This run uses the ASAP7 PDK with modified .lib files. The gates' delay, capacitance and power values were changed, so the results differ from those of the original ASAP7. The other PDK files (.lef, .gds, wire RC) are unchanged.

$ cat src/rtl/ureg_pkg.sv
// ureg_pkg: mode/state encodings and per-mode data-cycle count for the universal shift register sequencer.
package ureg_pkg;
    typedef enum logic [1:0] {PIPO = 2'd0, SIPO = 2'd1, SISO = 2'd2, PISO = 2'd3} ureg_mode_e;
    typedef enum logic [1:0] {IDLE = 2'd0, RUN = 2'd1, RESP = 2'd2} state_e;

    function automatic int unsigned n_cycles(input ureg_mode_e m, input int unsigned dw);
        return (m == PIPO) ? 1 : dw;
    endfunction
endpackage

$ cat src/rtl/ureg_capture.sv
// ureg_capture: result register with parallel load and LSB-side serial shift-in.
module ureg_capture #(
    parameter int DW = 4
) (
    input  logic          clk,
    input  logic          rst,
    input  logic          load_i,
    input  logic          shift_i,
    input  logic [DW-1:0] par_i,
    input  logic          ser_i,
    output logic [DW-1:0] q_o
);
    logic [DW-1:0] q_q;

    always_ff @(posedge clk or negedge rst)
        if (!rst)
            q_q <= '0;
        else if (load_i)
            q_q <= par_i;
        else if (shift_i)
            q_q <= {q_q[DW-2:0], ser_i};

    assign q_o = q_q;
endmodule

$ cat src/rtl/ureg_sequencer.sv
// ureg_sequencer: runs one command through the universal shift register and returns its output word.
module ureg_sequencer
    import ureg_pkg::*;
#(
    parameter int DW      = 4,
    parameter int REG_LAT = 2
) (
    input  logic          clk,
    input  logic          rst,
    input  logic          abort,
    input  logic          cmd_valid,
    output logic          cmd_ready,
    input  logic [1:0]    cmd_mode,
    input  logic          cmd_dir,
    input  logic [DW-1:0] cmd_data,
    output logic          reg_enb,
    output logic          reg_l_s,
    output logic [1:0]    reg_selector,
    output logic          reg_left_right,
    output logic [DW-1:0] reg_inp,
    input  logic [DW-1:0] reg_out,
    output logic          rsp_valid,
    input  logic          rsp_ready,
    output logic [DW-1:0] rsp_data,
    output logic          busy
);
    localparam int CW = $clog2(DW + REG_LAT + 1);
    localparam int IW = $clog2(DW);

    state_e        state_q, state_d;
    logic [CW-1:0] k_q, k_d, last_k;
    ureg_mode_e    mode_q;
    logic          dir_q;
    logic [DW-1:0] data_q;
    logic [IW-1:0] k_lo, idx;
    logic          run, last, par_mode, ser_bit;

    assign run      = state_q == RUN;
    assign last_k   = CW'(n_cycles(mode_q, DW) + REG_LAT - 1);
    assign last     = k_q == last_k;
    assign par_mode = mode_q == PIPO || mode_q == PISO;

    always_comb begin
        state_d = state_q;
        case (state_q)
            IDLE:    state_d = cmd_valid ? RUN : IDLE;
            RUN:     state_d = abort ? IDLE : last ? RESP : RUN;
            RESP:    state_d = rsp_ready ? IDLE : RESP;
            default: state_d = IDLE;
        endcase
    end

    assign k_d = (run && !last && !abort) ? k_q + 1'b1 : '0;

    always_ff @(posedge clk or negedge rst)
        if (!rst) begin
            state_q <= IDLE;
            k_q     <= '0;
            mode_q  <= PIPO;
            dir_q   <= 1'b0;
            data_q  <= '0;
        end else begin
            state_q <= state_d;
            k_q     <= k_d;
            if (cmd_valid && cmd_ready) begin
                mode_q <= ureg_mode_e'(cmd_mode);
                dir_q  <= cmd_dir;
                data_q <= cmd_data;
            end
        end

    // serial source walks MSB-first for dir=0, LSB-first for dir=1
    assign k_lo    = k_q[IW-1:0];
    assign idx     = dir_q ? k_lo : IW'(DW - 1) - k_lo;
    assign ser_bit = (k_q < CW'(DW)) && data_q[idx];

    assign cmd_ready      = state_q == IDLE;
    assign busy           = !cmd_ready;
    assign rsp_valid      = state_q == RESP;
    assign reg_enb        = run && !last;
    assign reg_l_s        = run && mode_q == PISO && k_q == '0;
    assign reg_selector   = run ? 2'(mode_q) : 2'b00;
    assign reg_left_right = run && dir_q;
    assign reg_inp        = !run ? '0 : par_mode ? data_q : {ser_bit, {(DW-1){1'b0}}};

    ureg_capture #(.DW(DW)) u_cap (
        .clk    (clk),
        .rst    (rst),
        .load_i (run && last && (mode_q == PIPO || mode_q == SIPO)),
        .shift_i(run && (mode_q == SISO || mode_q == PISO) &&
                 k_q >= CW'(REG_LAT) && k_q < CW'(REG_LAT + DW)),
        .par_i  (reg_out),
        .ser_i  (reg_out[DW-1]),
        .q_o    (rsp_data)
    );
endmodule

$ cat config.mk
export PLATFORM = asap7
export DESIGN_NAME = ureg_sequencer
export DESIGN_NICKNAME = d
export VERILOG_FILES = /design/src/rtl/ureg_pkg.sv /design/src/rtl/ureg_capture.sv /design/src/rtl/ureg_sequencer.sv
export SDC_FILE = /design/constraint.sdc
export NUM_CORES = 1
export LEC_CHECK = 0
export ABC_AREA = 0
export CAP_MARGIN = 5
export CORE_MARGIN = 0.75
export CORE_UTILIZATION = 61
export CORNER = WC
export CTS_CLUSTER_DIAMETER = 25
export CTS_CLUSTER_SIZE = 30
export DETAILED_ROUTE_END_ITERATION = 8
export DONT_BUFFER_PORTS = 1
export GPL_ROUTABILITY_DRIVEN = 0
export PLACE_DENSITY = 0.81
export SYNTH_ARGS = -nofsm -noshare
export SYNTH_HDL_FRONTEND = slang
export SYNTH_SLANG_ARGS = --single-unit
export WC_NLDM_LIB_FILES = /design/modified/asap7sc7p5t_AO_RVT_SS_nldm_211120.lib /design/modified/asap7sc7p5t_INVBUF_RVT_SS_nldm_220122.lib /design/modified/asap7sc7p5t_OA_RVT_SS_nldm_211120.lib /design/modified/asap7sc7p5t_SIMPLE_RVT_SS_nldm_211120.lib /design/modified/asap7sc7p5t_SEQ_RVT_SS_nldm_220123.lib
$ cat constraint.sdc
# times in ps, capacitances in fF
create_clock -name clk -period 386 [get_ports clk]
set_input_delay 19.3 -clock clk [delete_from_list [all_inputs] [get_ports clk]]
set_output_delay 19.3 -clock clk [all_outputs]
set_load 5 [all_outputs]
$ cat asap7_excerpts/config.mk
# From asap7/config.mk (excerpt)
# The design's config.mk overrides what is set with ?=.
export DONT_USE_CELLS          = *x1p*_ASAP7* *xp*_ASAP7*
export DONT_USE_CELLS          += SDF* ICG*
export IO_PLACER_H             ?= M4
export IO_PLACER_V             ?= M5
export PLACE_DENSITY ?= 0.60
export MIN_ROUTING_LAYER       ?= M2
export MIN_CLK_ROUTING_LAYER   ?= M4
export MAX_ROUTING_LAYER       ?= M7
$ cat asap7_excerpts/tech.lef
# From asap7/lef/asap7_tech_1x_201209.lef (excerpt)
LAYER M2
  TYPE ROUTING ;
  DIRECTION HORIZONTAL ;
  WIDTH 0.018 ;
  PITCH 0.045 0.036 ;
END M2
LAYER M3
  TYPE ROUTING ;
  DIRECTION VERTICAL ;
  PITCH 0.036 ;
  WIDTH 0.018 ;
END M3
LAYER M4
  TYPE ROUTING ;
  DIRECTION HORIZONTAL ;
  PITCH 0.048 ;
  WIDTH 0.024 ;
END M4
LAYER M5
  TYPE ROUTING ;
  DIRECTION VERTICAL ;
  PITCH 0.048 ;
  WIDTH 0.024 ;
END M5
LAYER M6
  TYPE ROUTING ;
  DIRECTION HORIZONTAL ;
  PITCH 0.064 ;
  WIDTH 0.032 ;
END M6
LAYER M7
  TYPE ROUTING ;
  DIRECTION VERTICAL ;
  PITCH 0.064 ;
  WIDTH 0.032 ;
  TYPE ROUTING ;
  DIRECTION VERTICAL ;
END M7
# From asap7/lef/asap7sc7p5t_28_R_1x_220121a.lef (excerpt)
SITE asap7sc7p5t
  CLASS CORE ;
  SIZE 0.054 BY 0.270 ;
END asap7sc7p5t
$ cat asap7_excerpts/setRC.tcl
# From asap7/setRC.tcl (excerpt)
# kohm/um and fF/um, for estimates until the routed wires are extracted.
set_layer_rc -layer M2 -resistance 4.62311E-02 -capacitance 1.84542E-01
set_layer_rc -layer M3 -resistance 3.63251E-02 -capacitance 1.53955E-01
set_layer_rc -layer M4 -resistance 2.03083E-02 -capacitance 1.89434E-01
set_layer_rc -layer M5 -resistance 1.93005E-02 -capacitance 1.71593E-01
set_layer_rc -layer M6 -resistance 1.18619E-02 -capacitance 1.76146E-01
set_layer_rc -layer M7 -resistance 1.25311E-02 -capacitance 1.47030E-01
set_wire_rc -signal -resistance 3.23151E-02 -capacitance 1.73323E-01
set_wire_rc -clock -resistance 5.13971E-02 -capacitance 1.44549E-01
$ cat asap7_excerpts/modified/cells.lib
/* Modified .lib (not the original ASAP7 values) */
/* Excerpt of the modified library that the flow read. Cells: for some kinds of gate, the type with
   the most instances after synthesis of the first run. Some cells of the worst setup path after
   synthesis of the first run are included. Some of that path's arcs have their delay table, with
   only the index points near the path's slews and loads. Of an arc's conditions, only those that
   set its delay on the path are kept. The other tables are samples, cut to their first index
   points. Units and nominal conditions, the same in each file, are given once. Other cells,
   attributes and tables are omitted. */
/* /design/modified/asap7sc7p5t_AO_RVT_SS_nldm_211120.lib (modified) */
library (asap7sc7p5t_AO_RVT_SS_nldm_211120) {
  delay_model : table_lookup;
  capacitive_load_unit (1,ff);
  leakage_power_unit : "1pW";
  time_unit : "1ps";
  voltage_unit : "1V";
  input_threshold_pct_fall : 50;
  input_threshold_pct_rise : 50;
  nom_voltage : 0.63;
  output_threshold_pct_fall : 50;
  output_threshold_pct_rise : 50;
  slew_lower_threshold_pct_fall : 10;
  slew_lower_threshold_pct_rise : 10;
  slew_upper_threshold_pct_fall : 90;
  slew_upper_threshold_pct_rise : 90;
  lu_table_template (delay_template_7x7_x1) {
    variable_1 : input_net_transition;
    variable_2 : total_output_net_capacitance;
  }
  power_lut_template (power_template_7x7_x1) {
    variable_1 : input_transition_time;
    variable_2 : total_output_net_capacitance;
  }
  cell (AO21x1_ASAP7_75t_R) {
    area : 0.08748;
    leakage_power () {
      value : 2441.22;
    }
    pin (Y) {
      direction : output;
      function : "(A1 * A2) + (B)";
      max_capacitance : 46.08;
      internal_power () {
        related_pin : "B";
        when : "(!A1 * !A2)";
        rise_power (power_template_7x7_x1) {
          index_1 ("5, 10");
          index_2 ("0.72, 1.44, 2.88");
          values ( \
            "0.0875214, 0.0903926, 0.0925868", \
            "0.0849862, 0.0879684, 0.09037" \
          );
        }
      }
    }
    pin (A1) {
      direction : input;
      capacitance : 0.560812;
    }
    pin (A2) {
      direction : input;
      capacitance : 0.575795;
    }
    pin (B) {
      direction : input;
      capacitance : 0.576764;
    }
  }
  cell (AO221x1_ASAP7_75t_R) {
    area : 0.1458;
    pin (Y) {
      direction : output;
      function : "(A1 * A2) + (B1 * B2) + (C)";
      max_capacitance : 46.08;
      timing () {
        related_pin : "A1";
        timing_sense : positive_unate;
        timing_type : combinational;
        when : "(A2 * !B1 * !B2 * !C)";
        cell_rise (delay_template_7x7_x1) {
          index_1 ("10, 20");
          index_2 ("0.72, 1.44, 2.88");
          values ( \
            "43.2776, 49.8241, 61.2112", \
            "46.8374, 53.3752, 64.7496" \
          );
        }
      }
    }
    pin (A1) {
      direction : input;
      capacitance : 0.476499;
    }
    pin (A2) {
      direction : input;
      capacitance : 0.441088;
    }
    pin (B1) {
      direction : input;
      capacitance : 0.527185;
    }
    pin (B2) {
      direction : input;
      capacitance : 0.491656;
    }
    pin (C) {
      direction : input;
      capacitance : 0.488206;
    }
  }
}
/* /design/modified/asap7sc7p5t_INVBUF_RVT_SS_nldm_220122.lib (modified) */
library (asap7sc7p5t_INVBUF_RVT_SS_nldm_211120) {
  lu_table_template (delay_template_7x7_x1) {
    variable_1 : input_net_transition;
    variable_2 : total_output_net_capacitance;
  }
  cell (BUFx12f_ASAP7_75t_R) {
    area : 0.26244;
    pin (Y) {
      direction : output;
      function : "A";
      max_capacitance : 368.64;
      timing () {
        related_pin : "A";
        timing_sense : positive_unate;
        timing_type : combinational;
        cell_fall (delay_template_7x7_x1) {
          index_1 ("20, 40, 80");
          index_2 ("5.76, 11.52, 23.04");
          values ( \
            "29.0593, 32.5401, 38.3437", \
            "35.9052, 39.4659, 45.3064", \
            "45.8674, 49.6192, 55.7432" \
          );
        }
      }
    }
    pin (A) {
      direction : input;
      capacitance : 1.74063;
    }
  }
  cell (BUFx2_ASAP7_75t_R) {
    area : 0.0729;
    leakage_power () {
      value : 2187.64;
    }
    pin (Y) {
      direction : output;
      function : "A";
      max_capacitance : 92.16;
    }
    pin (A) {
      direction : input;
      capacitance : 0.4052;
    }
  }
  cell (INVx1_ASAP7_75t_R) {
    area : 0.04374;
    leakage_power () {
      value : 1081.95;
    }
    pin (Y) {
      direction : output;
      function : "!A";
      max_capacitance : 46.08;
    }
    pin (A) {
      direction : input;
      capacitance : 0.659793;
    }
  }
  cell (INVx2_ASAP7_75t_R) {
    area : 0.05832;
    pin (Y) {
      direction : output;
      function : "!A";
      max_capacitance : 92.16;
      timing () {
        related_pin : "A";
        timing_sense : negative_unate;
        timing_type : combinational;
        cell_rise (delay_template_7x7_x1) {
          index_1 ("10, 20");
          index_2 ("2.88, 5.76");
          values ( \
            "19.9398, 31.7309", \
            "24.6236, 36.4092" \
          );
        }
      }
    }
    pin (A) {
      direction : input;
      capacitance : 1.26467;
    }
  }
}
/* /design/modified/asap7sc7p5t_OA_RVT_SS_nldm_211120.lib (modified) */
library (asap7sc7p5t_OA_RVT_SS_nldm_211120) {
  lu_table_template (delay_template_7x7_x1) {
    variable_1 : input_net_transition;
    variable_2 : total_output_net_capacitance;
  }
  cell (OA211x2_ASAP7_75t_R) {
    area : 0.11664;
    leakage_power () {
      value : 3434.42;
    }
    pin (Y) {
      direction : output;
      function : "(A1 * B * C) + (A2 * B * C)";
      max_capacitance : 92.16;
    }
    pin (A1) {
      direction : input;
      capacitance : 0.343914;
    }
    pin (A2) {
      direction : input;
      capacitance : 0.365866;
    }
    pin (B) {
      direction : input;
      capacitance : 0.277356;
    }
    pin (C) {
      direction : input;
      capacitance : 0.285119;
    }
  }
  cell (OA21x2_ASAP7_75t_R) {
    area : 0.10206;
    pin (Y) {
      direction : output;
      function : "(A1 * B) + (A2 * B)";
      max_capacitance : 92.16;
      timing () {
        related_pin : "B";
        timing_sense : positive_unate;
        timing_type : combinational;
        when : "(A1 * !A2)";
        cell_rise (delay_template_7x7_x1) {
          index_1 ("5, 10, 20, 40");
          index_2 ("1.44, 2.88");
          values ( \
            "25.4136, 30.1222", \
            "26.5157, 31.1997", \
            "28.5428, 33.2358", \
            "32.5519, 37.2421" \
          );
        }
      }
    }
    pin (A1) {
      direction : input;
      capacitance : 0.389884;
    }
    pin (A2) {
      direction : input;
      capacitance : 0.412622;
    }
    pin (B) {
      direction : input;
      capacitance : 0.404022;
    }
  }
}
/* /design/modified/asap7sc7p5t_SIMPLE_RVT_SS_nldm_211120.lib (modified) */
library (asap7sc7p5t_SIMPLE_RVT_SS_nldm_211120) {
  lu_table_template (delay_template_7x7_x1) {
    variable_1 : input_net_transition;
    variable_2 : total_output_net_capacitance;
  }
  power_lut_template (power_template_7x7_x1) {
    variable_1 : input_transition_time;
    variable_2 : total_output_net_capacitance;
  }
  cell (AND2x2_ASAP7_75t_R) {
    area : 0.08748;
    leakage_power () {
      value : 2032.61;
    }
    pin (Y) {
      direction : output;
      function : "(A * B)";
      max_capacitance : 92.16;
    }
    pin (A) {
      direction : input;
      capacitance : 0.447496;
    }
    pin (B) {
      direction : input;
      capacitance : 0.490388;
    }
  }
  cell (AND5x1_ASAP7_75t_R) {
    area : 0.11664;
    pin (Y) {
      direction : output;
      function : "(A * B * C * D * E)";
      max_capacitance : 368.64;
      timing () {
        related_pin : "B";
        timing_sense : positive_unate;
        timing_type : combinational;
        cell_rise (delay_template_7x7_x1) {
          index_1 ("10, 20, 40");
          index_2 ("5.76, 11.52");
          values ( \
            "70.5599, 100.772", \
            "72.3322, 102.58", \
            "76.0517, 106.27" \
          );
        }
      }
    }
    pin (A) {
      direction : input;
      capacitance : 0.481024;
    }
    pin (B) {
      direction : input;
      capacitance : 0.433086;
    }
    pin (C) {
      direction : input;
      capacitance : 0.431762;
    }
    pin (D) {
      direction : input;
      capacitance : 0.431474;
    }
    pin (E) {
      direction : input;
      capacitance : 0.469494;
    }
  }
  cell (NAND2x1_ASAP7_75t_R) {
    area : 0.08748;
    leakage_power () {
      value : 1529.85;
    }
    pin (Y) {
      direction : output;
      function : "(!A) + (!B)";
      max_capacitance : 46.08;
      timing () {
        related_pin : "A";
        timing_sense : negative_unate;
        timing_type : combinational;
        cell_rise (delay_template_7x7_x1) {
          index_1 ("5, 10");
          index_2 ("0.72, 1.44");
          values ( \
            "16.9077, 22.269", \
            "18.7649, 24.1722" \
          );
        }
      }
    }
    pin (A) {
      direction : input;
      capacitance : 0.776915;
    }
    pin (B) {
      direction : input;
      capacitance : 0.776533;
    }
  }
  cell (NOR2x1_ASAP7_75t_R) {
    area : 0.08748;
    leakage_power () {
      value : 1825.92;
    }
    pin (Y) {
      direction : output;
      function : "(!A * !B)";
      max_capacitance : 46.08;
      timing () {
        related_pin : "A";
        timing_sense : negative_unate;
        timing_type : combinational;
        cell_rise (delay_template_7x7_x1) {
          index_1 ("5, 10, 20");
          index_2 ("0.72, 1.44");
          values ( \
            "11.7135, 15.6196", \
            "13.0845, 17.0196", \
            "15.4578, 19.4223" \
          );
        }
      }
      internal_power () {
        related_pin : "B";
        rise_power (power_template_7x7_x1) {
          index_1 ("5, 10");
          index_2 ("0.72, 1.44");
          values ( \
            "0.146832, 0.148969", \
            "0.142895, 0.145458" \
          );
        }
      }
    }
    pin (A) {
      direction : input;
      capacitance : 0.808576;
    }
    pin (B) {
      direction : input;
      capacitance : 0.821862;
    }
  }
  cell (OR2x2_ASAP7_75t_R) {
    area : 0.08748;
    pin (Y) {
      direction : output;
      function : "(A) + (B)";
      max_capacitance : 92.16;
      timing () {
        related_pin : "B";
        timing_sense : positive_unate;
        timing_type : combinational;
        cell_rise (delay_template_7x7_x1) {
          index_1 ("20, 40, 80");
          index_2 ("1.44, 2.88");
          values ( \
            "21.0081, 24.6384", \
            "25.7309, 29.3477", \
            "32.8913, 36.6625" \
          );
        }
      }
    }
    pin (A) {
      direction : input;
      capacitance : 0.491955;
    }
    pin (B) {
      direction : input;
      capacitance : 0.506294;
    }
  }
  cell (OR3x1_ASAP7_75t_R) {
    area : 0.08748;
    leakage_power () {
      value : 829.201;
    }
    pin (Y) {
      direction : output;
      function : "(A) + (B) + (C)";
      max_capacitance : 46.08;
    }
    pin (A) {
      direction : input;
      capacitance : 0.571146;
    }
    pin (B) {
      direction : input;
      capacitance : 0.531339;
    }
    pin (C) {
      direction : input;
      capacitance : 0.531881;
    }
  }
  cell (TIEHIx1_ASAP7_75t_R) {
    area : 0.04374;
    leakage_power () {
      value : 1.45579;
    }
    pin (H) {
      direction : output;
      function : "1";
    }
  }
  cell (XNOR2x2_ASAP7_75t_R) {
    area : 0.16038;
    leakage_power () {
      value : 3115.96;
    }
    pin (Y) {
      direction : output;
      function : "(A * B) + (!A * !B)";
      max_capacitance : 92.16;
      timing () {
        related_pin : "A";
        timing_sense : positive_unate;
        timing_type : combinational;
        when : "B";
        cell_rise (delay_template_7x7_x1) {
          index_1 ("5, 10");
          index_2 ("1.44, 2.88, 5.76");
          values ( \
            "39.9601, 47.3348, 60.0769", \
            "41.6185, 48.9957, 61.7391" \
          );
        }
      }
    }
    pin (A) {
      direction : input;
      capacitance : 0.685665;
    }
    pin (B) {
      direction : input;
      capacitance : 0.652681;
    }
  }
}
/* /design/modified/asap7sc7p5t_SEQ_RVT_SS_nldm_220123.lib (modified) */
library (asap7sc7p5t_SEQ_RVT_SS_nldm_220123) {
  lu_table_template (delay_template_7x7) {
    variable_1 : input_net_transition;
    variable_2 : total_output_net_capacitance;
  }
  power_lut_template (passive_power_template_7x1) {
    variable_1 : input_transition_time;
  }
  cell (DFFASRHQNx1_ASAP7_75t_R) {
    area : 0.37908;
    leakage_power () {
      value : 4965.44;
    }
    pin (QN) {
      direction : output;
      function : "IQN";
      max_capacitance : 46.08;
      timing () {
        related_pin : "CLK";
        timing_sense : non_unate;
        timing_type : rising_edge;
        cell_fall (delay_template_7x7) {
          index_1 ("5, 10");
          index_2 ("0.72, 1.44, 2.88, 5.76");
          values ( \
            "73.1142, 81.6255, 94.5435, 113.244", \
            "74.7814, 83.312, 96.2325, 114.92" \
          );
        }
      }
    }
    pin (CLK) {
      direction : input;
      capacitance : 0.373225;
      internal_power () {
        when : "(!D * !RESETN * !SETN * !QN)";
        rise_power (passive_power_template_7x1) {
          index_1 ("5, 10");
          values ( \
            "0.176182, 0.174878" \
          );
        }
      }
    }
    pin (D) {
      direction : input;
      capacitance : 0.453917;
    }
    pin (RESETN) {
      direction : input;
      capacitance : 0.605461;
    }
    pin (SETN) {
      direction : input;
      capacitance : 0.882713;
    }
    ff (IQN,IQNN) {
      clear : "!SETN";
      clocked_on : "CLK";
      next_state : "!D";
      preset : "!RESETN";
    }
  }
}
(results with the modified .lib)
# Word level (Yosys, flattened, before mapping)

Index checks and enable logic that the tools add are counted.
Widths: inputs -> output; s select.

Output and inout bits: 16
Register bits: 16
Word-level logic and storage cells: 57
Input port bits: 16

Add/subtract/negate cells: 4
Equal/unequal tests: 6
Magnitude comparators: 4
Reductions and logical operators: 22
Muxes and demuxes: 15

Operators with widths:

| kind                | number |
|---|---|
| $mux 4              | 4 |
| $logic_and 1x1->1   | 12 |
| $mux 2              | 5 |
| $eq 2x2->1 const B  | 3 |
| $lt 3x3->1 const B  | 2 |
| $mux 3              | 2 |
| $pmux 2 s3          | 1 |
| $eq 2x1->1 const B  | 2 |
| $logic_not 2->1     | 2 |
| $add 3x1->3 const B | 1 |
| $add 3x2->3 const B | 1 |
| $eq 3x3->1          | 1 |
| $ge 3x2->1 const B  | 1 |
| $logic_not 1->1     | 3 |
| $logic_not 3->1     | 1 |
| $logic_or 1x1->1    | 3 |
| $lt 2x3->1 const B  | 1 |
| $sub 3x1->3 const B | 1 |
| $bmux 1 s2          | 1 |
| $mux 1              | 2 |
| $reduce_bool 2->1   | 1 |
| $sub 2x2->2 const A | 1 |

# Depth between registers and ports, before layout

Gate-level depths: netlist of the first run.

Word-level depth: 9
Mapped depth: 7
Mapped depth without buffers: 5

# By module

A second synthesis of the first run with hierarchy kept.

Cell total of the unflattened synthesis: 117
Area, all modules: 14.857 sq um

Modules (own cells, without submodules):

| module         | instances | area each (sq um) | cells each | seq. area each (sq um) |
|---|---|---|---|---|
| ureg_sequencer | 1         | 11.518            | 92         | 4.549 |
| ureg_capture   | 1         | 3.339             | 25         | 1.516 |

# Worst setup path before layout of the first run

Ideal clock, no wire load.

Path kind: register -> register
Start point: reg k_q[1]
End point: reg u_cap.q_q[0] (netlist: u_cap.q_o[0])
Clock period less this slack: 339.2 ps
Arrival time: 309.7 ps
Slack: 46.8 ps
Cell stages (with the launch flop): 8
Cell sequence: DFFASRHQNx1 > BUFx12f > INVx2 > AND5x1 > OR2x2 > AO221x1 > OA21x2 > BUFx6f

Word-level cells in the longest chain between the ends: 4

Ends and longest elaborated chain:

| what                                                         | RTL line                                   | source |
|---|---|---|
| start: declaration                                           | ureg_sequencer.sv:31                       | `logic [CW-1:0] k_q, k_d, last_k;` |
| start signal: assignment                                     | ureg_sequencer.sv:64                       | `k_q <= k_d;` |
| $ge 3x2->1 / $eq 3x3->1 (equally long branches)              | ureg_sequencer.sv:91, ureg_sequencer.sv:40 |  |
| $logic_and 1x1->1 (on tied branches)                         | ureg_sequencer.sv:90, ureg_sequencer.sv:89 |  |
| $logic_and 1x1->1 (on tied branches)                         | ureg_sequencer.sv:91, ureg_sequencer.sv:89 |  |
| $reduce_bool 2->1 (no line) / $mux 4 (equally long branches) | --                                         |  |
| end signal: assignment                                       | ureg_capture.sv:19                         | `q_q <= par_i;` |
| end signal: assignment                                       | ureg_capture.sv:21                         | `q_q <= {q_q[DW-2:0], ser_i};` |
| end: declaration                                             | ureg_capture.sv:13                         | `logic [DW-1:0] q_q;` |

Several ways; a longest one is shown, not always the timed one.
A chain may end at the register's enable or synchronous reset.

# Final worst setup path of the first run

Start point: reg k_q[1]
End point: out reg_inp[3]

Word-level cells in the longest chain between the ends: 7

Ends and longest elaborated chain:

| what                         | RTL line             | source |
|---|---|---|
| $sub 2x2->2                  | ureg_sequencer.sv:74 | `assign idx = dir_q ? k_lo : IW'(DW - 1) - k_lo;` |
| $mux 2                       | ureg_sequencer.sv:74 |  |
| $bmux 1 s2                   | ureg_sequencer.sv:75 | `assign ser_bit = (k_q < CW'(DW)) && data_q[idx];` |
| $mux 1 (not written as such) | ureg_sequencer.sv:75 |  |
| $logic_and 1x1->1 (*)        | ureg_sequencer.sv:75 |  |
| $mux 4 (*) (2 in a row)      | ureg_sequencer.sv:84 | `assign reg_inp = !run ? '0 : par_mode ? data_q : {ser_bit, {(DW-1){1'b0}}};` |
| end: declaration             | ureg_sequencer.sv:20 | `output logic [DW-1:0] reg_inp,` |

Mark *: on every way between the ends. The rest lies on a longest branch, timed or not. The select of a mux whose other input is x is not followed.

# The excerpt's cells in the synthesized netlist of the first run

Instances and area:

| library cell                  | number | total area (sq um) |
|---|---|---|
| DFFASRHQNx1                   | 16     | 6.065 |
| NOR2x1                        | 14     | 1.225 |
| AO21x1                        | 12     | 1.050 |
| INVx1                         | 11     | 0.481 |
| OR3x1                         | 7      | 0.612 |
| NAND2x1                       | 6      | 0.525 |
| AND2x2                        | 5      | 0.437 |
| OR2x2                         | 4      | 0.350 |
| OA211x2                       | 3      | 0.350 |
| INVx2                         | 3      | 0.175 |
| XNOR2x2                       | 2      | 0.321 |
| AND5x1                        | 2      | 0.233 |
| BUFx2                         | 2      | 0.146 |
| BUFx12f                       | 1      | 0.262 |
| AO221x1                       | 1      | 0.146 |
| OA21x2                        | 1      | 0.102 |
| TIEHIx1                       | 1      | 0.044 |
| types not in the excerpt (12) | 19     | 2.129 |
| total                         | 110    | 14.653 |

# Slew, load and delay along the worst setup path after synthesis of the first run

Ideal clock, no wire load.

Path kind: register -> register
Launch clock arrival: 0.0 ps

Arc by arc:

| library cell | arc       | edges        | input transition (ps) | fanout | output load (fF) | arc delay (ps) |
|---|---|---|---|---|---|---|
| DFFASRHQNx1  | CLK -> QN | rise -> fall | 0.0                   | 1      | 1.74             | 82.6 |
| BUFx12f      | A -> Y    | fall -> fall | 43.7                  | 10     | 6.81             | 37.5 |
| INVx2        | A -> Y    | fall -> rise | 14.7                  | 6      | 3.18             | 23.4 |
| AND5x1       | B -> Y    | rise -> rise | 33.0                  | 2      | 1.17             | 50.7 |
| OR2x2        | B -> Y    | rise -> rise | 25.8                  | 5      | 2.74             | 25.7 |
| AO221x1      | A1 -> Y   | rise -> rise | 17.7                  | 1      | 0.40             | 43.2 |
| OA21x2       | B -> Y    | rise -> rise | 19.2                  | 1      | 0.90             | 26.6 |
| BUFx6f       | A -> Y    | rise -> rise | 12.6                  | 1      | 0.45             | 20.2 |

Arrival time: 309.7 ps
Required time: 356.5 ps
Slack: 46.8 ps

(results with the modified .lib)
==> results of run 1 <==
-- critical path, cell delays in order (launching register included) --
cell and delay (ps):
DFFASRHQNx1_ASAP7_75t_R 115, INVx2_ASAP7_75t_R 47, BUFx3_ASAP7_75t_R 39, OR4x1_ASAP7_75t_R 36, AND4x1_ASAP7_75t_R 22, OAI22x1_ASAP7_75t_R 39
-- cell type report --
class / instances / area share
multi-input combinational: 74 / 0.380
sequential: 16 / 0.318
timing repair buffer: 40 / 0.161
tap: 34 / 0.0520
tie: 16 / 0.0367
inverter: 14 / 0.0352
clock buffer: 4 / 0.0176
-- through the flow --
step	setup slack [ps]	total power, W	utilization	setup TNS (ps)	cell area (um^2)
floorplan	46.8	0.000118	-	0	15.3
global placement	54.2	0.000122	0.725	0	16.2
detailed placement	49.6	0.000123	0.725	0	16.2
CTS	7.57	0.000162	0.843	0	18.8
global route	-6.01	0.000170	0.855	-6.01	19.1
finish	4.90	0.000164	0.855	0	19.1
-- registers in the layout, indices dropped and copies added (netlist names) --
signal	flops
dir_q	1
state_q	2
data_q	4
k_q	3
u_cap.q_o	4
mode_q	2
-- cell families (layout without fill, tap and decap cells) --
kind of cell / after synthesis / count (layout) / share of synthesized area
flops: 16 / 16 / 0.414
other cells: 1 / 16 / 0.00299
xor+xnor: 3 / 3 / 0.0338
simple gates: 50 / 50 / 0.314
buf+inv: 19 / 58 / 0.0886
compound gates: 21 / 21 / 0.146
-- per-layer routing --
layer,share of wire,GRT usage,vias up
M7,0,0,-
M6,0,0,0
M5,0.034,0.0213,0
M4,0.12,0.0309,19
M3,0.53,0.223,133
M2,0.31,0.203,648
M1,-,-,461
-- placed cells by master (no fill, tap or decap), drive strengths merged, types with 2 or more instances in the layout --
cell type,count
OA211,3
OR2,4
AND5,2
XNOR2,2
BUF,44
OR4,4
OR3,7
AND3,4
NOR2,14
AO21,12
INV,14
AND2,5
DFFASRHQN,16
NAND2,6
AND4,4
TIEHI,16
-- power by group --
part	total (W)	switching [W]	internal, W
logic	0.0000930	0.0000459	0.0000469
clock network	0.0000244	0.0000113	0.0000131
registers	0.0000471	0.00000947	0.0000376
total	0.000164	0.0000666	0.0000976
-- repair_timing --
item | in CTS | in global routing
hold buffers | 29 | 1
endpoints found under the hold margin | 32 | 1
pin swaps | 0 | 2
gates resized for setup | 0 | 1
setup buffers | 2 | 2
endpoints found under the setup margin | 1 | 1
-- worst paths after layout --
path	start	endpoint	slack, ps	cells after the start
max in group asynchronous	rst	u_cap.q_o[1]	352	3
setup reg to reg	k_q[1]	u_cap.q_o[0]	13	6
min in group asynchronous	rst	mode_q[0]	5	3
hold / removal	cmd_mode[1]	mode_q[1]	5	3
hold reg to reg	k_q[1]	k_q[2]	113	2
setup / recovery	k_q[1]	reg_inp[3]	5	5
==> metrics.log, run 1 <==
[metrics] number of levels in the clock H-tree: 1
[metrics] Chip Height: ~6.4 um
[metrics] routed wire length: 324 um
[metrics] Final Cycle Share: 0.987
[metrics] count of standard-cell rows: 17
[metrics] leading cell type by number of instances after synthesis: DFFASRHQNx1_ASAP7_75t_R
[metrics] DP HPWL: ~210 um
[metrics] sequential element share of the synthesized area: 0.414
[metrics] combined area of the multi-input logic cells: between 7 and 8 um^2
[metrics] class of the most critical setup path: flop to primary output
[metrics] data arrival time of the critical path: 362 ps
[metrics] max-cap check violation count: 0
[metrics] average wire per standard cell: approximately 1.6 um
[metrics] number of nets in the finished design: 181
[metrics] clock network latency to the later pin of the worst-skew pair: a little over 60 ps
[metrics] clock transition time at the flip-flop clock pins of the worst setup and hold paths: between 40 and 50 ps
[metrics] Peak supply drop: approximately 0.0055 V
[metrics] area share of the largest cell type after synthesis: 0.414
[metrics] vias in the first global route: about 1200
[metrics] number of endpoints with negative hold slack in the final report: 0
[metrics] synthesized netlist cell count: 110
[metrics] hold slack: 4.77 ps
[metrics] post-route M2 wirelength: approximately 99 um
[metrics] fin. max-slew vios: 0
[metrics] Worst slew margin: 0.602
[metrics] mapped cell area: 14.7 um^2
[metrics] Post-DRT Antenna Nets: 0
[metrics] layout cell share with drive strength beyond 1: 0.409
[metrics] Leak: between 200 and 250 nW
[metrics] Inserted Clock Buffers: 3
[metrics] starting utilization of the core area: 0.657
[metrics] nature of the critical path startpoint: flop
[metrics] clock tree from TritonCTS: built
[metrics] routed length on M3: between 150 and 200 um
[metrics] number of input and output port buffers inserted: 0
[metrics] synth top area cells: DFFASRHQNx1_ASAP7_75t_R, NOR2x1_ASAP7_75t_R, AO21x1_ASAP7_75t_R, OR3x1_ASAP7_75t_R, NAND2x1_ASAP7_75t_R
[metrics] All-Layer GR Usage: 0.0989
[metrics] setup repair after global routing missed its margin: true
[metrics] Synth warnings: 1
[metrics] Final Non-Filler Cells: between 150 and 200
[metrics] Horiz. Die Dim: 6.40 um
[metrics] required time worst endpoint: 367 ps
[metrics] Period minus WS final: approximately 380 ps
[metrics] worst-path maximum fanout: 6
[metrics] cell count after placement: 160
[metrics] first-pass iteration count of the detailed router: 2
[metrics] critical path endpoint category: primary output
[metrics] number of filler instances in the final layout: 89
[metrics] antenna diode count: 0
[metrics] cell type with the highest aggregate area in the netlist: DFFASRHQNx1_ASAP7_75t_R
[metrics] synthesized flop and latch total: 16
[metrics] PwrDens: ~8600 nW/um^2
[metrics] post-synthesis async set-or-reset flop share: 1.00
[metrics] outcome: finished clean
[metrics] synth cell count leaders: DFFASRHQNx1_ASAP7_75t_R, NOR2x1_ASAP7_75t_R, AO21x1_ASAP7_75t_R
[metrics] M4 Wirelength: 40 um
[metrics] average cell area after synthesis: 0.133 um^2
[metrics] die area: between 40 and 50 um^2
[metrics] number of sinks on the clock net: 16
[metrics] number of I/O pins: 32
[metrics] min-delay worst type: input pin to flop
[metrics] number of buffers on the longest clock path: 2
[metrics] total number of vias: between 1000 and 1500
[metrics] endpoints failing setup: 0
[metrics] final worst clock skew: between 4 and 5 ps
[metrics] number of DRC violations after detailed routing: 0
[metrics] Root Buffer Master: BUFx2_ASAP7_75t_R
[metrics] highest achievable clock rate: 2620 MHz
[metrics] via density per instance: 6.37
[metrics] maximum number of pins on one net before global-route repair: 17
[metrics] Most used DFF post-synth: DFFASRHQNx1_ASAP7_75t_R
[metrics] Layout Area Growth over Synthesis: 30.1%
[metrics] total core area: roughly 22 um^2
[metrics] global-route wire length before repair: 517 um
[metrics] total global routing overflow: 0
[metrics] measured slew at the worst slew-check pin: around 130 ps
[metrics] DRC violation total after the first TritonRoute iteration: 10
[metrics] post-synthesis cell type count: 29
[metrics] sequential cell area: approximately 6.1 um^2
No activity file was read; power rests on OpenSTA's default activity.
==> run 2, diff against run 1 <==
- CELL_PAD_IN_SITES_DETAIL_PLACEMENT: default -> 1
- CELL_PAD_IN_SITES_GLOBAL_PLACEMENT: default -> 2
- CORE_UTILIZATION: 61 -> 38
- PLACE_DENSITY: 0.81 -> 0.8
(results with the modified .lib)
==> run 2 against run 1 <==
  * The flow now finishes with violations (setup timing)
  * Cell area is 5.2% higher
  * First-iteration DRC count grew to 3.6 times the previous value
  * Utilization down 31 points
  * Highest routed layer unchanged
  * Clock skew up 0.16 ps
  * Die area grew 45%
==> metrics.log, run 2 (synthesis gave the netlist of run 1 again) <==
[metrics] outcome: finished, violations left
[metrics] failing checks: setup timing
[metrics] layout cell share with drive strength beyond 1: 0.435
[metrics] starting utilization of the core area: 0.401
[metrics] total core area: roughly 37 um^2
[metrics] clock network latency to the later pin of the worst-skew pair: about 62 ps
[metrics] Horiz. Die Dim: 7.71 um
[metrics] cell count after placement: 171
[metrics] max-cap check violation count: 0
[metrics] worst path setup slack after routing: -1.22 ps
[metrics] vias in the first global route: 1216
[metrics] required time worst endpoint: roughly 420 ps
[metrics] Final Non-Filler Cells: approximately 210
[metrics] Most Frequent Cell on Critical Path: BUFx3_ASAP7_75t_R
[metrics] critical path endpoint category: flop
[metrics] measured slew at the worst slew-check pin: approximately 130 ps
[metrics] Root Buffer Master: BUFx2_ASAP7_75t_R
[metrics] number of buffers on the longest clock path: 2
[metrics] Worst R2R End: u_cap.q_o[0]
[metrics] worst setup slack after placement: between 40 and 50 ps
[metrics] launch point of the worst path: k_q[0]
[metrics] Peak supply drop: roughly 0.0025 V
[metrics] fin. max-slew vios: 0
[metrics] number of levels in the clock H-tree: 1
[metrics] Period minus WS final: a little under 400 ps
[metrics] nature of the critical path startpoint: flop
[metrics] endpoints failing setup: 1
[metrics] routed wire length: 340 um
[metrics] total global routing overflow: 0
[metrics] number of filler instances in the final layout: roughly 280
[metrics] highest achievable clock rate: 2580 MHz
[metrics] number of endpoints with negative hold slack in the final report: 0
[metrics] Critical path buffers and inverters: 4
[metrics] GRT M2 Usage: 0.147
[metrics] count of standard-cell rows: 22
[metrics] number of input and output port buffers inserted: 0
[metrics] DP HPWL: ~240 um
[metrics] setup TNS after final layout: -1.22 ps
[metrics] worst r2r path cells: 8
[metrics] total number of vias: 1220
[metrics] beginning of the worst register-to-register path: k_q[0]
[metrics] Worst slew margin: 0.605
[metrics] critical path's largest stage delay: 116 ps
[metrics] setup repair after global routing missed its margin: true
[metrics] PwrDens: 8540 nW/um^2
[metrics] number of I/O pins: 32
[metrics] first-pass iteration count of the detailed router: 3
[metrics] commonest cells after routing, fill and taps aside: BUFx2_ASAP7_75t_R, DFFASRHQNx1_ASAP7_75t_R, TIEHIx1_ASAP7_75t_R, BUFx3_ASAP7_75t_R, NOR2x1_ASAP7_75t_R
[metrics] number of DRC violations after detailed routing: 0
[metrics] maximum number of pins on one net before global-route repair: 17
[metrics] Cell Chain, Critical Path: INVx2, BUFx3, BUFx6f, AND4x2, OR2x2, AO221x1, OA21x2, BUFx3
[metrics] clock tree from TritonCTS: built
[metrics] Inserted Clock Buffers: 3
[metrics] die area: 59.4 um^2
[metrics] Post-DRT Antenna Nets: 0
[metrics] worst-path maximum fanout: 5
[metrics] Top Family by Delay on Critical Path: flip-flops
[metrics] hold slack: ~6.6 ps
[metrics] number of nets in the finished design: approximately 190
[metrics] Chip Height: 7.71 um
[metrics] Worst path slowest cell: DFFASRHQNx1_ASAP7_75t_R
[metrics] Total Power Consumption: 0.000171 W
[metrics] most frequent standard cell in the layout excluding fill and tap cells: BUFx2_ASAP7_75t_R
[metrics] via density per instance: 5.70
[metrics] clock transition time at the flip-flop clock pins of the worst setup and hold paths: 41 ps
[metrics] min-delay worst type: input pin to flop
[metrics] class of the most critical setup path: flop to flop
[metrics] Global Route M4 Usage: 0.0235
[metrics] endpoint of the worst setup timing path: u_cap.q_o[0]
[metrics] Leak: between 200 and 250 nW
[metrics] All-Layer GR Usage: 0.0740
[metrics] M3 track demand over resource in global routing: 0.159
[metrics] average wire per standard cell: between 1.5 and 2 um
[metrics] gr busiest metal: M3
[metrics] global-route wire length before repair: 543 um
[metrics] antenna diode count: 0
[metrics] Layout Area Growth over Synthesis: 36.9%
[metrics] final worst clock skew: between 4 and 5 ps
[metrics] Final Cycle Share: 1.00
[metrics] data arrival time of the critical path: 425 ps
[metrics] internal reg-to-reg setup slack: -1 ps
[metrics] DRC violation total after the first TritonRoute iteration: 36
[metrics] Levels on crit path: 8
[metrics] number of sinks on the clock net: 16
run 2: cell types whose count changed in the layout (fill, tap and decap cells not counted), sizes merged:
cell	delta
BUF	+6
run 2: stage by stage:
stage / instance area, um^2 / util
6_report: 20.1 / 0.549
5_1_grt: 20.1 / 0.549
3_5_place_dp: 16.6 / 0.453
2_1_floorplan: 15.3 / -
4_1_cts: 19.4 / 0.530
3_3_place_gp: 16.6 / 0.453
run 2: area by class of cell:
type                    count  area (um^2)  share of cell area
multi-input cells          74         7.30               0.364
flip-flops and latches     16         6.07               0.302
repair buffers             46         3.70               0.185
well taps                  44         1.28              0.0640
tie cells                  16        0.700              0.0349
inverters                  14        0.671              0.0334
clock buffers               4        0.335              0.0167
run 2: power by group:
part           total (W)  internal, W  leakage, nW  switching [W]
Sequential     0.0000471    0.0000376         43.5     0.00000944
Combinational   0.000100    0.0000535          195      0.0000464
Clock          0.0000242    0.0000131         5.47      0.0000111
run 2: repair_timing:
item                                    4_1_cts  5_1_grt
hold buffers                                 29        2
hold endpoints to repair                     32        2
endpoints found under the setup margin        1        2
pin swaps                                     1        5
gates resized for setup                       0        5
setup buffers                                 5        4
run 2: tightest hold or removal path, cell delays in order:
cell and delay [ps]:
BUFx2_ASAP7_75t_R 23, AND2x2_ASAP7_75t_R 23, AO21x1_ASAP7_75t_R 29
run 2: worst min-delay path by stage:
stage / startpoint / to / depth (start not counted)
floorplan: rst / data_q[0] / 0
global placement: rst / data_q[3] / 0
detailed placement: rst / data_q[3] / 0
CTS: cmd_mode[1] / mode_q[1] / 3
global route: reg_out[3] / u_cap.q_o[0] / 3
finish: cmd_dir / dir_q / 3
run 2: layer usage:
| layer | vias to the layer above | wire, um |
|---|---|---|
| M1 | 474 | - |
| M2 | 659 | 119 |
| M3 | 64 | 177 |
| M4 | 23 | 25 |
| M5 | 0 | 17 |
| M6 | 0 | 0 |
| M7 | - | 0 |
==> run 3, diff against run 2 <==
- CORE_UTILIZATION: 38 -> 40
- CTS_BUF_LIST: default -> BUFx2_ASAP7_75t_R
- PLACE_DENSITY: 0.8 -> 0.84
- clock period: 386 -> 376 ps (I/O delays scaled with it)
(results with the modified .lib)
==> run 3 against run 2 <==
  * The run now ends clean
  * Clock power is 22% lower
  * Critical path depth is 3 lower
  * Count of clock-buffer cells in the layout is 1 lower
  * Sequential cell count unchanged
  * First-iteration DRC count is 39% lower
  * Register-to-register slack better by 10 ps
  * Cell area rose by 3.9%
  * Largest power group unchanged
  * Clock skew shrank 0.59 ps
  * Largest cell class unchanged
  * Routed wire length is 7.9% higher
==> metrics.log, run 3 (synthesis gave the netlist of run 1 again) <==
[metrics] vias in the first global route: approximately 1300
[metrics] number of I/O pins: 32
[metrics] DP HPWL: 236 um
[metrics] starting utilization of the core area: 0.412
[metrics] post-route M2 wirelength: between 100 and 150 um
[metrics] Global Route M4 Usage: 0.0212
[metrics] Leak: ~260 nW
[metrics] Worst slew margin: 0.641
[metrics] All-Layer GR Usage: 0.0776
[metrics] final worst clock skew: slightly below 4 ps
[metrics] number of endpoints with negative hold slack in the final report: 0
[metrics] worst setup slack after placement: between 40 and 50 ps
[metrics] post-detailed-placement cell area: about 17 um^2
[metrics] total global routing overflow: 0
[metrics] critical path endpoint category: primary output
[metrics] Horiz. Die Dim: between 7 and 8 um
[metrics] Peak supply drop: roughly 0.0023 V
[metrics] Post-DRT Antenna Nets: 0
[metrics] number of buffers on the longest clock path: 2
[metrics] max-cap check violation count: 0
[metrics] M3 track demand over resource in global routing: 0.165
[metrics] most frequent standard cell in the layout excluding fill and tap cells: BUFx2_ASAP7_75t_R
[metrics] highest achievable clock rate: between 2000 and 3000 MHz
[metrics] gr busiest metal: M3
[metrics] worst-path maximum fanout: 5
[metrics] clock network latency to the later pin of the worst-skew pair: about 60 ps
[metrics] setup repair after global routing missed its margin: true
[metrics] Period minus WS final: approximately 370 ps
[metrics] number of sinks on the clock net: 16
[metrics] commonest cells after routing, fill and taps aside: BUFx2_ASAP7_75t_R, BUFx3_ASAP7_75t_R, DFFASRHQNx1_ASAP7_75t_R, TIEHIx1_ASAP7_75t_R, NOR2x1_ASAP7_75t_R
[metrics] DRC violation total after the first TritonRoute iteration: 22
[metrics] min-delay worst type: input pin to flop
[metrics] routed wire length: between 300 and 400 um
[metrics] M4 Wirelength: ~34 um
[metrics] number of levels in the clock H-tree: 1
[metrics] antenna diode count: 0
[metrics] first-pass iteration count of the detailed router: 2
[metrics] post-layout instance area: 20.8 um^2
[metrics] maximum number of pins on one net before global-route repair: 17
[metrics] class of the most critical setup path: flop to primary output
[metrics] hold slack: 6.25 ps
[metrics] worst path setup slack after routing: approximately 6.2 ps
[metrics] nature of the critical path startpoint: flop
[metrics] outcome: finished clean
[metrics] routed length on M3: ~190 um
[metrics] number of DRC violations after detailed routing: 0
[metrics] required time worst endpoint: 357 ps
[metrics] total number of vias: roughly 1300
[metrics] number of filler instances in the final layout: ~280
[metrics] number of input and output port buffers inserted: 0
[metrics] layout cell share with drive strength beyond 1: 0.464
[metrics] die area: roughly 57 um^2
[metrics] Layout Area Growth over Synthesis: 42.2%
[metrics] Final Core Density: 0.585
[metrics] endpoints failing setup: 0
[metrics] Inserted Clock Buffers: 3
[metrics] PwrDens: about 8500 nW/um^2
[metrics] measured slew at the worst slew-check pin: between 100 and 150 ps
[metrics] data arrival time of the critical path: between 300 and 400 ps
[metrics] number of nets in the finished design: 197
[metrics] average wire per standard cell: 1.65 um
[metrics] Final Cycle Share: 0.984
[metrics] global-route wire length before repair: roughly 570 um
[metrics] fin. max-slew vios: 0
[metrics] clock tree from TritonCTS: built
[metrics] total core area: around 36 um^2
[metrics] GRT M2 Usage: 0.163
[metrics] count of standard-cell rows: 22
[metrics] clock transition time at the flip-flop clock pins of the worst setup and hold paths: ~38 ps
[metrics] Total Power Consumption: around 0.00018 W
[metrics] Root Buffer Master: BUFx2_ASAP7_75t_R
[metrics] Chip Height: approximately 7.6 um
[metrics] via density per instance: ~5.9
run 3: final timing paths:
| check | from | endpoint | slack, ps | cells after the start |
|---|---|---|---|---|
| min in group asynchronous | rst | data_q[2] | 8 | 3 |
| hold / removal | cmd_mode[1] | mode_q[1] | 6 | 3 |
| max in group asynchronous | rst | k_q[2] | 338 | 3 |
| setup reg to reg | k_q[1] | u_cap.q_o[0] | 9 | 7 |
| hold reg to reg | k_q[2] | k_q[2] | 131 | 2 |
| setup / recovery | dir_q | reg_inp[3] | 6 | 5 |
run 3: metrics by stage:
| step | setup TNS, ps | instances |
|---|---|---|
| 3_5_place_dp | 0 | 174 |
| 3_3_place_gp | 0 | 174 |
| 2_1_floorplan | 0 | 125 |
| 4_1_cts | 0 | 210 |
| 6_report | 0 | 223 |
| 5_1_grt | -12.7 | 223 |
run 3: what timing repair did:
action	in CTS	in global routing
hold endpoints to repair	32	3
gates cloned	0	0
hold buffers	29	3
pin swaps	0	5
resized for setup	1	3
setup buffers	4	13
endpoints found under the setup margin	1	8
run 3: layer usage:
| metal | part of all wire | vias to the layer above |
|---|---|---|
| M7 | 0 | - |
| M2 | 0.36 | 709 |
| M6 | 0 | 0 |
| M5 | 0.033 | 0 |
| M1 | - | 492 |
| M4 | 0.093 | 19 |
| M3 | 0.51 | 96 |
run 3: power breakdown:
part / total (W) / switching, W / internal, W
sequential: 0.0000472 / 0.00000857 / 0.0000386
combinational: 0.000110 / 0.0000507 / 0.0000593
clock: 0.0000189 / 0.0000104 / 0.00000849
total: 0.000176 / 0.0000697 / 0.000106
run 3: area by class of cell:
class,count,area (um^2),area share
Sequential cell,16,6.07,0.291
Timing Repair Buffer,56,4.59,0.220
Tie cell,16,0.700,0.0336
Tap cell,44,1.28,0.0616
Clock buffer,3,0.219,0.0105
Multi-Input combinational cell,74,7.30,0.351
Inverter,14,0.671,0.0322
run 3: critical path, cell delays in order, from the launching register on:
cell	delay (ps)
DFFASRHQNx1_ASAP7_75t_R	117
BUFx3_ASAP7_75t_R	46
OR4x2_ASAP7_75t_R	46
AND4x1_ASAP7_75t_R	21
AND4x1_ASAP7_75t_R	19
OAI22x1_ASAP7_75t_R	39
